**src/rtl/alu_result_fifo.sv**
```systemverilog
// -----------------------------------------------------------------------------
// alu_result_fifo
//
// Result buffer sitting right after the ALU. Each accepted ALU result is stored
// together with its carry-out and a zero flag computed at capture time, and is
// held until the writeback/output stage takes it with a valid/ready handshake.
// The head entry is shown ahead (visible on out_* while out_valid=1).
// All handshake outputs come from registered state only, so neither in_valid
// nor out_ready has a combinational path to any output.
//
// Parameters:
//   WIDTH : ALU result width in bits (default 8)
//   DEPTH : number of entries, power of two, >= 2 (default 4)
//
// Ports:
//   clk        : clock, all state updates on the rising edge
//   rst        : synchronous reset, active-high; wins over push and pop
//   in_valid   : ALU result present this cycle
//   in_result  : ALU result
//   in_carry   : ALU carry-out
//   in_ready   : FIFO can accept (== !full)
//   out_valid  : head entry valid (== !empty)
//   out_result : head result (0 when empty)
//   out_carry  : head carry (0 when empty)
//   out_zero   : head result was zero (0 when empty)
//   out_ready  : consumer accepts head
//   count      : occupied entries, 0..DEPTH
//   full       : count == DEPTH
//   empty      : count == 0
//   drop_count : saturating count of writes refused while full
//                (only when ALU_FIFO_DROP_CNT_EN is defined)
//
// Build option:
//   ALU_FIFO_DROP_CNT_EN : adds the drop_count port and its counter.
// -----------------------------------------------------------------------------
module alu_result_fifo #(
  parameter int WIDTH = 8,
  parameter int DEPTH = 4
) (
  input  logic                       clk,
  input  logic                       rst,
  input  logic                       in_valid,
  input  logic [WIDTH-1:0]           in_result,
  input  logic                       in_carry,
  output logic                       in_ready,
  output logic                       out_valid,
  output logic [WIDTH-1:0]           out_result,
  output logic                       out_carry,
  output logic                       out_zero,
  input  logic                       out_ready,
  output logic [$clog2(DEPTH):0]     count,
  output logic                       full,
  output logic                       empty
`ifdef ALU_FIFO_DROP_CNT_EN
  ,
  output logic [7:0]                 drop_count
`endif
);

  localparam int PW = $clog2(DEPTH);
  localparam int CW = PW + 1;

  typedef struct packed {
    logic             zero;
    logic             carry;
    logic [WIDTH-1:0] result;
  } entry_t;

  entry_t          mem_q [DEPTH];
  entry_t          entry_d;
  entry_t          head;
  logic [PW-1:0]   wp_q, wp_d;
  logic [PW-1:0]   rp_q, rp_d;
  logic [CW-1:0]   count_q, count_d;
  logic            push, pop;

  // Status flags derive from the registered count only.
  assign full      = (count_q == CW'(DEPTH));
  assign empty     = (count_q == '0);
  assign in_ready  = ~full;
  assign out_valid = ~empty;
  assign count     = count_q;

  // A refused write (full) and a pop while empty are both no-ops.
  assign push = in_valid & in_ready;
  assign pop  = out_valid & out_ready;

  // NOTE: every variable assigned in an always_comb gets a default first so no
  // path leaves it unassigned, which would otherwise infer a latch.
  always_comb begin
    wp_d    = wp_q;
    rp_d    = rp_q;
    count_d = count_q;
    entry_d = '{zero: (in_result == '0), carry: in_carry, result: in_result};

    // Pointers are PW bits wide, so DEPTH-1 -> 0 wraps naturally.
    if (push) wp_d = wp_q + PW'(1);
    if (pop)  rp_d = rp_q + PW'(1);

    unique case ({push, pop})
      2'b10:   count_d = count_q + CW'(1);
      2'b01:   count_d = count_q - CW'(1);
      default: count_d = count_q;
    endcase
  end

  // NOTE: sequential state uses non-blocking assignments so every flop samples
  // the pre-edge values of the others, independent of statement order.
  always_ff @(posedge clk) begin
    if (rst) begin
      wp_q    <= '0;
      rp_q    <= '0;
      count_q <= '0;
    end else begin
      wp_q    <= wp_d;
      rp_q    <= rp_d;
      count_q <= count_d;
    end
  end

  // NOTE: the storage array has no reset; stale contents are never visible
  // because the outputs are masked while empty and reset empties the FIFO.
  always_ff @(posedge clk) begin
    if (push && !rst) mem_q[wp_q] <= entry_d;
  end

  // Show-ahead head: mux of registered storage by registered read pointer.
  assign head       = mem_q[rp_q];
  assign out_result = empty ? '0   : head.result;
  assign out_carry  = empty ? 1'b0 : head.carry;
  assign out_zero   = empty ? 1'b0 : head.zero;

`ifdef ALU_FIFO_DROP_CNT_EN
  logic [7:0] drop_q, drop_d;

  // Counts every cycle a write is presented while full, saturating at 255.
  always_comb begin
    drop_d = drop_q;
    if (in_valid && full && (drop_q != 8'hFF)) drop_d = drop_q + 8'd1;
  end

  always_ff @(posedge clk) begin
    if (rst) drop_q <= '0;
    else     drop_q <= drop_d;
  end

  assign drop_count = drop_q;
`endif

endmodule

```
**config.mk**
```make
export PLATFORM = ihp-sg13g2
export DESIGN_NAME = alu_result_fifo
export DESIGN_NICKNAME = d
export VERILOG_FILES = /design/src/rtl/alu_result_fifo.sv
export SDC_FILE = /design/constraint.sdc
export NUM_CORES = 1
export LEC_CHECK = 0
export BUFFER_PORTS_ARGS = -buffer_cell sg13g2_buf_2
export CAP_MARGIN = 20
export CORE_MARGIN = 22
export CORE_UTILIZATION = 45
export CTS_BUF_LIST = sg13g2_buf_8
export DETAILED_ROUTE_END_ITERATION = 16
export HOLD_SLACK_MARGIN = 0.08
export PLACE_DENSITY = 0.75
export REMOVE_ABC_BUFFERS = 1
export SYNTH_ARGS = -nofsm -noshare
export SYNTH_HDL_FRONTEND = slang
export SYNTH_SLANG_ARGS = --single-unit
```
**constraint.sdc**
```tcl
create_clock -name clk -period 1.2 [get_ports clk]
set_clock_uncertainty 0.15 [all_clocks]
set_input_delay 0.24 -clock clk [delete_from_list [all_inputs] [get_ports clk]]
set_output_delay 0.24 -clock clk [all_outputs]
set_load 0.02 [all_outputs]
```
Word level (Yosys, flattened, before mapping)
Memories as Yosys holds them, arrays and structs flattened. A register that Yosys moved wholly into a read port is not among the register bits.
Cells that the tools add are included.
{"block": "word_totals", "input_bits": 13, "elab_cells": 28, "n_memories": 1, "latch_bits": 0, "rom_bits": 0, "ram_bits": 40, "out_inout_bits": 17, "regBits": 7}
{"block": "classes", "n_mux": 8, "shift": 0, "n_addsub": 4, "multipliers": 0, "n_bitwise": 4, "eq_ne": 3, "div": 0, "order_cmp": 0, "n_reduce_logical": 5}
{"memory": "mem_q", "words": 4, "width": 10, "rd": 1, "rd_ports_with_merged_regs": 1, "write_ports": 1, "line": "69", "source": "entry_t mem_q [DEPTH];"}
{"operator": "$logic_not A8 Y1", "count": 1}
{"operator": "$mux W8", "count": 1}
{"operator": "$pmux W3 S2", "count": 1}
{"operator": "$add A2 B1 Y2 const B", "count": 2}
{"operator": "$mux W1", "count": 4}
{"operator": "$mux W2", "count": 2}
{"operator": "$add A3 B1 Y3 const B", "count": 1}
{"operator": "$eq A3 B3 Y1 const B", "count": 1}
{"operator": "$logic_not A3 Y1", "count": 1}
{"operator": "$sub A3 B1 Y3 const B", "count": 1}
{"operator": "$and A1 B1 Y1", "count": 2}
{"operator": "$eq A2 B1 Y1 const B", "count": 1}
{"operator": "$eq A2 B2 Y1 const B", "count": 1}
{"operator": "$not A1 Y1", "count": 2}
{"operator": "$reduce_bool A2 Y1", "count": 1}
{"operator": "$logic_and A1 B1 Y1", "count": 1}
{"operator": "$logic_not A1 Y1", "count": 1}

Depth between registers and ports, before layout
Gate-level depths: netlist (run 1).
{"block": "logic_depth", "ltp_word": 6, "mapped_depth": 6, "ltp_nobuf": 5}

Worst setup path after synthesis (run 1)
OpenSTA, ideal clock, no wires.
{"block": "synth_path", "kind": "reg2out", "startpoint": "register count_q[1], in the netlist count[1]", "endpoint": "output port out_carry", "path_stages_with_launch": 6, "t_arrival_ns": 1.046, "path_buffers": 2, "setup_slack_ns": -0.236, "required_ns": 0.810, "cell_sequence": "dfrbpq_1 > buf_8 > nor3_1 > inv_1 > buf_1 > and2_1"}
{"block": "synth_via", "elab_chain_cells": 2}
{"element": "start: declaration", "line": "74", "source": "logic [CW-1:0] count_q, count_d;"}
{"element": "start signal: assignment", "line": "117", "source": "count_q <= count_d;"}
{"element": "$logic_not A3 Y1", "line": "79", "source": "assign empty = (count_q == '0);"}
{"element": "via empty", "line": "53", "source": "output logic empty"}
{"element": "$mux W1", "line": "130", "source": "assign out_carry = empty ? 1'b0 : head.carry;"}
{"element": "end: declaration", "line": "48", "source": "output logic out_carry,"}
The timed path passes the listed nets, and every way through them passes these cells.

==> summary.md, run 1 <==
| Metric | Value |
|---|---|
| Status | `finished, violations left` |
| Failing checks | `negative setup slack` |
| Footprint of the multi-input gates | `0.00167 mm²` |
| Final setup violation count | `10` |
| Relative slew slack | `93.3%` |
| CP Capture Type | `output pin` |
| Largest net degree at the start of global routing | `9` |
| Well-tap cell count | `0` |
| Reg2Reg Depth | `5` |
| Register area | `0.00241 mm²` |
| Die area | `0.0198 mm²` |
| Synth top area share | `56.9%` |
| Clk sinks | `49` |
| Total CTS buffers | `9` |
| Fillcell total | `471` |
| Worst vdd ir | `5.34 mV` |
| Hold Crit Class | `in2reg` |
| Setup ws final | `-0.0667 ns` |
| Psw | `722 µW` |
| RSZ-0062 raised after global routing | `yes` |
| R2R Setup Slk | `0.06 ns` |
| Sequential fraction of the synthesis area | `56.9%` |
| Hold Path Origin | `in_carry` |
| Area leader, netlist | `dfrbpq_1` |
| Hold Vio Cnt, Final | `0` |
| Setup TNS | `-0.609 ns` |
| Yosys reg bits | `49` |
| Worst-Skew Late Latency | `0.17 ns` |
| Diodes inserted | `0` |
| CTS clk-pin slew, worst paths | `0.03 ns` |
| Vias per inst | `5.24` |
| Worst path arrival time | `0.88 ns` |
| Synthesized cell area | `0.00422 mm²` |
| CTS tree | `done` |
| Routability cong. | `0.485` |
| Post-Layout Inst Area | `0.00537 mm²` |
| First-pass GRT wire length | `10600 µm` |
| DRC errors left | `0` |
| Worst Path Required | `0.81 ns` |
| Synth area leaders | `dfrbpq_1 57%, mux2_1 18%, mux4_1 9.0%` |
| Power Internal | `3610 µW` |
| First-pass DRT Iterations | `4` |
| PwrDens | `807 mW/mm²` |
| Initial antenna violation count | `0` |
| Clock power share | `22.6%` |
| Placed Area | `0.00496 mm²` |
| Die width | `141 µm` |
| Final core utilization | `58.9%` |
| CTS max path bufs | `2` |
| Critical R2R Launch | `count[0]` |
| Main synth FF type | `dfrbpq_1` |
| Gr ovfl total | `0` |
| DR WL/cell | `24.0 µm` |
| Slew Limit Fails | `0` |
| Worst reg2reg endpoint | `mem_q[3][5]` |
| Final worst-path cycle share | `106%` |
| Sequential share of power | `64.3%` |
| Crit path launch type | `flip-flop` |
| Critical path class | `reg2out` |
| Post-synth top cells | `49 x dfrbpq_1, 41 x mux2_1, 13 x and2_1` |
| Clock Root Buffer | `buf_8` |
| Worst Tran Pin Value | `0.167 ns` |
| WHS | `0.136 ns` |
| Core Area | `0.00912 mm²` |
| Syn avg cell area | `24.8 µm²` |
| HPWL after DPL | `5120 µm` |
| Proportion of layout cells with a drive suffix above 1 | `22.5%` |
| I/O pin total | `30` |
| Synth cell types | `27` |
| H-tree depth | `3` |
| Switching share of power | `16.6%` |
| GRT Util Overall | `4.96%` |
| Fmax | `789 MHz` |
| Port bufs | `29` |
| Critical path endpoint | `out_zero` |
| Mapped Cells | `170` |
| Initial detailed-routing violation count | `55` |
| Total power | `4330 µW` |
| Via count | `1446` |
| Post-route minimum period | `1.27 ns` |
| Max-fanout violation count | `0` |
| Initial Utilization | `46.3%` |
| Total Routed Length | `6630 µm` |
| CP max FO | `5` |
| Cell row count | `25` |
| NumNets Final | `284` |
| Max cap viols | `0` |
| Leakage | `0.271 µW` |
| Number of global-route vias before repair | `1624` |
| Cell with the most instances after synthesis | `dfrbpq_1` |
| Combinational Power Share | `13.1%` |
| Final ANT Viol Nets | `0` |
| Die span in y | `141 µm` |
| Area Overhead vs Synth | `27.2%` |
| Count of warnings emitted by yosys | `1` |
==> logic make-up after synthesis <==
kind of cell | share of synthesized area, %
other | 0.172
DFF | 56.9
buffers and inverters | 3.70
muxes | 26.6
xor gates and xnor gates | 1.03
AOI/OAI and AO/OA | 1.89
and+or+nand+nor | 9.71
==> sequential cells by signal, summed over array words and instances (netlist names), named ones only <==
| name | cells |
|---|---|
| mem_q | 40 |
| count | 3 |
| rp_q | 2 |
| wp_q | 2 |
==> metal layers <==
layer	part of all wire (%)	GRT usage [%]	vias to the layer above	wire [µm]
Metal1	-	-	821	-
Metal2	55	12.4	617	3640
Metal3	44	7.98	8	2940
Metal4	0.63	0	0	42
Metal5	0	0	-	0
==> worst min-delay path by stage <==
stage                        to  slack, ns  cells past startpoint
CTS                 mem_q[0][8]       0.13                      2
floorplan              count[0]       0.14                      1
finish              mem_q[1][8]       0.14                      2
detailed placement  mem_q[1][3]       0.16                      1
global route        mem_q[0][8]       0.13                      2
global placement    mem_q[2][2]       0.16                      1
==> worst max-delay path, stage by stage (launching register included) <==
cell	delay, ns
dfrbpq_2	0.21
buf_8	0.10
mux4_1	0.22
and2_2	0.10
buf_8	0.08
==> power groups by stage <==
stage	Combinational [µW]	Sequential, µW	Clock, µW
finish	567	2790	980
global route	612	2820	1060
floorplan	373	2780	0
global placement	510	2810	0
detailed placement	522	2810	0
CTS	550	2790	1000
==> cell usage in the layout (no fill, tap or decap), types with 3 or more instances in the layout <==
cell type   n
nor2b_1     4
buf_2      26
nor2_1      8
dfrbpq_2    3
buf_4       5
dfrbpq_1   46
buf_8      21
and2_1     12
buf_1       9
mux2_1     41
mux4_1     10
nor4_1      3
nand2_1     3
tiehi      49
nand3_1     3
inv_1      11
==> final cells by class <==
type | instances | area share [%]
multi-input cells | 105 | 31.2
flip-flops and latches | 49 | 44.8
inverters | 5 | 0.540
repair buffers | 52 | 12.2
clock buffers | 9 | 3.95
clock inverters | 7 | 0.709
tie cells | 49 | 6.62
==> stage by stage <==
stage,cells,worst slack [ns]
2_1_floorplan,208,-0.230
3_3_place_gp,259,0.00403
3_5_place_dp,259,-0.00972
4_1_cts,275,-0.0905
5_1_grt,276,-0.108
6_report,276,-0.0667
==> timing repair <==
item	CTS	global route
gates resized for setup	11	9
setup buffers	0	1
hold buffers	0	0
setup endpoints to repair	13	37
pin swaps	1	3
Note: power is estimated with default switching activity, not from simulation.
==> run 2: changes to the inputs <==
--- a/config.mk
+++ b/config.mk
@@ -14,6 +14,7 @@
 export HOLD_SLACK_MARGIN = 0.08
 export PLACE_DENSITY = 0.75
 export REMOVE_ABC_BUFFERS = 1
+export SKIP_LAST_GASP = 1
 export SYNTH_ARGS = -nofsm -noshare
 export SYNTH_HDL_FRONTEND = slang
 export SYNTH_SLANG_ARGS = --single-unit
==> summary.md, run 2 (synthesis results as in run 1) <==
| Metric | Value |
|---|---|
| I/O pin total | `30 (unchanged)` |
| Failing checks | `negative setup slack (unchanged)` |
| Largest net degree at the start of global routing | `9 (unchanged)` |
| Placed Cells | `259 (unchanged)` |
| HPWL after DPL | `5120 µm (unchanged)` |
| Sequential share of power | `64.3% (about the same)` |
| Cts hold-fix bufs | `0 (unchanged)` |
| CP Capture Type | `output pin (unchanged)` |
| NumNets Final | `284 (unchanged)` |
| First-pass DRT Iterations | `4 (unchanged)` |
| H-tree depth | `3 (unchanged)` |
| Most common cell after layout, fill and taps aside | `tiehi (unchanged)` |
| Total power | `4340 µW (was 4330 µW)` |
| Critical path class | `reg2out (unchanged)` |
| Total Routed Length | `6660 µm (was 6630 µm)` |
| Max-fanout violation count | `0 (unchanged)` |
| Routability cong. | `0.485 (unchanged)` |
| Psw | `723 µW (was 722 µW)` |
| Fin cells | `276 (unchanged)` |
| Proportion of layout cells with a drive suffix above 1 | `22.5% (unchanged)` |
| Status | `finished, violations left (unchanged)` |
| Post-route minimum period | `1.27 ns (about the same)` |
| Area Overhead vs Synth | `27.2% (unchanged)` |
| Core Area | `0.00912 mm² (unchanged)` |
| Relative slew slack | `93.3% (unchanged)` |
| Combinational Power Share | `13.1% (about the same)` |
| DRC errors left | `0 (unchanged)` |
| CTS tree | `done (unchanged)` |
| CP max FO | `5 (unchanged)` |
| Hold Vio Cnt, Final | `0 (unchanged)` |
| Worst Tran Pin Value | `0.167 ns (unchanged)` |
| GRT Util Overall | `4.95% (was 4.96%)` |
| Final core utilization | `58.9% (unchanged)` |
| Worst Path Required | `0.81 ns (about the same)` |
| Crit path launch type | `flip-flop (unchanged)` |
| Total CTS buffers | `9 (unchanged)` |
| Max cap viols | `0 (unchanged)` |
| Number of global-route vias before repair | `1620 (was 1624)` |
| Fillcell total | `471 (unchanged)` |
| Via count | `1461 (was 1446)` |
| Die area | `0.0198 mm² (unchanged)` |
| Biggest register | `mem_q (unchanged)` |
| Worst vdd ir | `5.34 mV (about the same)` |
| Vias per inst | `5.29 (was 5.24)` |
| Initial detailed-routing violation count | `61 (was 55)` |
| RSZ-0062 raised after global routing | `yes (unchanged)` |
| Diodes inserted | `0 (unchanged)` |
| Final setup violation count | `10 (unchanged)` |
| Die span in y | `141 µm (unchanged)` |
| DR WL/cell | `24.1 µm (was 24.0 µm)` |
| Switching share of power | `16.7% (was 16.6%)` |
| Fmax | `787 MHz (was 789 MHz)` |
| Well-tap cell count | `0 (unchanged)` |
| Final ANT Viol Nets | `0 (unchanged)` |
| Final worst-path cycle share | `106% (about the same)` |
| Number of flip-flops in the largest register | `40 (unchanged)` |
| Power Internal | `3610 µW (about the same)` |
| Leakage | `0.271 µW (about the same)` |
| Die width | `141 µm (unchanged)` |
| Setup ws final | `-0.0702 ns (was -0.0667 ns)` |
| Gr ovfl total | `0 (unchanged)` |
| Clk sinks | `49 (unchanged)` |
| Worst path arrival time | `0.88 ns (about the same)` |
| Cell row count | `25 (unchanged)` |
| Slew Limit Fails | `0 (unchanged)` |
| Clock power share | `22.6% (about the same)` |
| Commonest non-fill, non-tap cells in the layout | `49 x tiehi, 46 x dfrbpq_1, 41 x mux2_1 (unchanged)` |
| Clock Root Buffer | `buf_8 (unchanged)` |
| CTS clk-pin slew, worst paths | `0.03 ns (about the same)` |
| Initial Utilization | `46.3% (unchanged)` |
| CTS max path bufs | `2 (unchanged)` |
| PwrDens | `807 mW/mm² (about the same)` |
| Initial antenna violation count | `0 (unchanged)` |
| Hold Crit Class | `in2reg (unchanged)` |
| Port bufs | `29 (unchanged)` |
| Worst-Skew Late Latency | `0.17 ns (about the same)` |
| First-pass GRT wire length | `10600 µm (about the same)` |
[run 2: path summary, 6_finish.rpt]
path               startpoint       endpoint  slack (ns)  cells past startpoint
setup / recovery    flip-flop  out_result[2]       -0.07                      4
hold / removal       in_carry    mem_q[1][8]        0.14                      2
setup reg to reg     count[0]    mem_q[0][2]        0.07                      6
hold reg to reg   mem_q[1][9]    mem_q[1][9]        0.17                      1
[run 2: worst max-delay path: stages (launching register included)]
cell	delay, ns
dfrbpq_2	0.21
buf_8	0.10
mux4_1	0.23
and2_1	0.09
buf_8	0.08
[run 2: area by class of cell]
cell class	count	area (µm²)	share of cell area, %
Clock buffer	9	212	3.95
Clock inverter	7	38.1	0.709
Sequential cell	49	2410	44.8
Tie cell	49	356	6.62
Multi-Input combinational cell	105	1670	31.2
Inverter	5	29.0	0.540
Timing Repair Buffer	52	657	12.2
[run 2: repair_timing]
action | CTS | global route
endpoints found under the setup margin | 13 | 42
setup buffers | 0 | 1
resized for setup | 10 | 10
pin swaps | 0 | 3
[run 2: routing by layer]
layer | global-route usage (%) | wire (µm) | vias up
Metal4 | 0 | 54 | 0
Metal2 | 12.4 | 3640 | 630
Metal5 | 0 | 0 | -
Metal1 | - | - | 820
Metal3 | 7.98 | 2970 | 11
[run 2: power groups by stage]
| stage | registers (µW) | logic (µW) | clock network (µW) |
|---|---|---|---|
| 2_1_floorplan | 2780 | 373 | 0 |
| 3_5_place_dp | 2810 | 522 | 0 |
| 4_1_cts | 2790 | 550 | 1000 |
| 3_3_place_gp | 2810 | 510 | 0 |
| 5_1_grt | 2820 | 612 | 1060 |
| 6_report | 2790 | 567 | 980 |
[run 2: through the flow]
step                worst slack (ns)  setup TNS, ns  hold slack [ns]  area (µm²)
floorplan                     -0.230          -8.14            0.143        4440
global placement             0.00403              0            0.158        4960
detailed placement          -0.00972        -0.0672            0.161        4960
CTS                          -0.0905         -0.848            0.129        5290
global route                  -0.108          -1.06            0.127        5370
finish                       -0.0702         -0.619            0.136        5370
==> run 3: changes to the inputs <==
--- a/config.mk
+++ b/config.mk
@@ -9,7 +9,8 @@
 export CAP_MARGIN = 20
 export CORE_MARGIN = 22
 export CORE_UTILIZATION = 45
-export CTS_BUF_LIST = sg13g2_buf_8
+export CTS_BUF_LIST = sg13g2_buf_16
+export CTS_CLUSTER_DIAMETER = 150
 export DETAILED_ROUTE_END_ITERATION = 16
 export HOLD_SLACK_MARGIN = 0.08
 export PLACE_DENSITY = 0.75
==> summary.md, run 3 (synthesis results as in run 1) <==
| Metric | Value |
|---|---|
| Leakage | `0.264 µW (was 0.271 µW)` |
| Slew Limit Fails | `0 (unchanged)` |
| H-tree depth | `3 (unchanged)` |
| Cell row count | `25 (unchanged)` |
| HPWL after DPL | `5120 µm (unchanged)` |
| Area Overhead vs Synth | `32.1% (was 27.2%)` |
| Cts hold-fix bufs | `0 (unchanged)` |
| Routability cong. | `0.485 (unchanged)` |
| Worst-Skew Late Latency | `0.16 ns (was 0.17 ns)` |
| Failing checks | `negative setup slack (unchanged)` |
| Worst reg2reg endpoint | `mem_q[2][4] (was mem_q[0][2])` |
| Worst vdd ir | `5.80 mV (was 5.34 mV)` |
| R2R Setup Slk | `0.03 ns (was 0.07 ns)` |
| Biggest register | `mem_q (unchanged)` |
| Initial Utilization | `46.3% (unchanged)` |
| Worst Path Required | `0.81 ns (about the same)` |
| Gr ovfl total | `0 (unchanged)` |
| Fmax | `796 MHz (was 787 MHz)` |
| First-pass GRT wire length | `10700 µm (was 10600 µm)` |
| Total Routed Length | `6750 µm (was 6660 µm)` |
| Combinational Power Share | `11.5% (was 13.1%)` |
| GRT Util Overall | `4.99% (was 4.95%)` |
| RSZ-0062 raised after global routing | `yes (unchanged)` |
| Clock Root Buffer | `buf_16 (was buf_8)` |
| Critical path class | `reg2out (unchanged)` |
| Number of flip-flops in the largest register | `40 (unchanged)` |
| Initial antenna violation count | `0 (unchanged)` |
| DR WL/cell | `24.2 µm (was 24.1 µm)` |
| CTS max path bufs | `2 (unchanged)` |
| Hold Vio Cnt, Final | `0 (unchanged)` |
| Most common cell after layout, fill and taps aside | `tiehi (unchanged)` |
| Worst path arrival time | `0.87 ns (was 0.88 ns)` |
| Psw | `813 µW (was 723 µW)` |
| Max cap viols | `0 (unchanged)` |
| Vias per inst | `5.19 (was 5.29)` |
| Placed Cells | `259 (unchanged)` |
| Setup ws final | `-0.0568 ns (was -0.0702 ns)` |
| Placed Area | `0.00496 mm² (unchanged)` |
| First-pass DRT Iterations | `4 (unchanged)` |
| Proportion of layout cells with a drive suffix above 1 | `21.5% (was 22.5%)` |
| Post-route minimum period | `1.26 ns (was 1.27 ns)` |
| Commonest non-fill, non-tap cells in the layout | `49 x tiehi, 46 x dfrbpq_1, 41 x mux2_1 (unchanged)` |
| Relative slew slack | `93.3% (about the same)` |
| Core Area | `0.00912 mm² (unchanged)` |
| NumNets Final | `287 (was 284)` |
| Critical path endpoint | `out_result[2] (unchanged)` |
| PwrDens | `891 mW/mm² (was 807 mW/mm²)` |
| Clock power share | `32.3% (was 22.6%)` |
| CP Capture Type | `output pin (unchanged)` |
| Clk sinks | `49 (unchanged)` |
| Port bufs | `29 (unchanged)` |
| CP max FO | `5 (unchanged)` |
| Hold Crit Class | `in2reg (unchanged)` |
| Critical R2R Launch | `count[0] (unchanged)` |
| Status | `finished, violations left (unchanged)` |
| Post-Layout Inst Area | `0.00558 mm² (was 0.00537 mm²)` |
| Worst Tran Pin Value | `0.168 ns (was 0.167 ns)` |
| Die area | `0.0198 mm² (unchanged)` |
| Max-fanout violation count | `0 (unchanged)` |
| Die width | `141 µm (unchanged)` |
| Fin cells | `279 (was 276)` |
| Total CTS buffers | `9 (unchanged)` |
| Final setup violation count | `10 (unchanged)` |
| Reg2Reg Depth | `6 (unchanged)` |
| Number of global-route vias before repair | `1608 (was 1620)` |
| Via count | `1447 (was 1461)` |
| Sequential share of power | `56.2% (was 64.3%)` |
| Power Internal | `4160 µW (was 3610 µW)` |
| Well-tap cell count | `0 (unchanged)` |
| DRC errors left | `0 (unchanged)` |
| Largest net degree at the start of global routing | `9 (unchanged)` |
| CTS tree | `done (unchanged)` |
| Final worst-path cycle share | `105% (was 106%)` |
| Die span in y | `141 µm (unchanged)` |
| Initial detailed-routing violation count | `62 (was 61)` |
| Final ANT Viol Nets | `0 (unchanged)` |
| Crit path launch type | `flip-flop (unchanged)` |
| Switching share of power | `16.4% (was 16.7%)` |
| I/O pin total | `30 (unchanged)` |
| Diodes inserted | `0 (unchanged)` |
| CTS clk-pin slew, worst paths | `0.02 ns (was 0.03 ns)` |
-- run 3: cell count changes in the layout (fill, tap and decap cells not counted) --
cell    change
and2_1      +1
and2_2      -1
buf_1       +3
buf_16      +9
buf_2       +2
buf_4       -2
buf_8       -9
inv_1       +1
inv_2       -1
-- run 3: worst max-delay path, cell delays in order (launching register included) --
cell      delay [ns]
dfrbpq_2        0.20
buf_8           0.10
mux4_1          0.23
and2_1          0.09
buf_8           0.08
-- run 3: metal layers --
layer   GRT usage [%]  wire length [µm]  vias up  share of wire (%)
Metal1              -                 -      821                  -
Metal2           12.9              3750      614                 56
Metal3           7.69              2960       12                 44
Metal4              0                39        0               0.58
Metal5              0                 0        -                  0
-- run 3: worst min-delay path by stage --
stage	depth (start not counted)	slack (ns)	start	endpoint
after CTS	2	0.14	in_carry	mem_q[0][8]
after floorplan	1	0.14	rst	count[0]
after detailed placement	1	0.16	mem_q[1][3]	mem_q[1][3]
after global routing	2	0.14	in_carry	mem_q[0][8]
after global placement	1	0.16	mem_q[2][2]	mem_q[2][2]
final	2	0.15	in_carry	mem_q[1][8]
-- run 3: cell type report --
type	count	area (µm²)
Clock inverter	7	38.1
Inverter	5	27.2
Timing Repair Buffer	55	668
Clock buffer	9	408
Fill cell	456	3540
Multi-Input combinational cell	105	1670
Tie cell	49	356
Sequential cell	49	2410
-- run 3: per-stage QoR --
step	setup slack (ns)	hold slack, ns	util (%)	total power (µW)	TNS [ns]
after floorplan	-0.230	0.143	-	3150	-8.14
final	-0.0568	0.150	61.2	4970	-0.458
after CTS	-0.0733	0.138	60.1	4980	-0.652
after global routing	-0.0964	0.138	61.2	5120	-0.959
after detailed placement	-0.00972	0.161	54.4	3330	-0.0672
after global placement	0.00403	0.158	54.4	3320	0
-- run 3: timing repair --
item / in CTS / in global routing
pin swaps: 0 / 1
gates resized for setup: 9 / 8
setup buffers: 0 / 4
setup endpoints to repair: 13 / 43
-- run 3: power groups by stage --
stage	combinational [µW]	clock, µW	sequential [µW]
after floorplan	373	0	2780
after global placement	510	0	2810
after detailed placement	522	0	2810
after CTS	552	1630	2800
after global routing	617	1680	2820
final	572	1600	2790
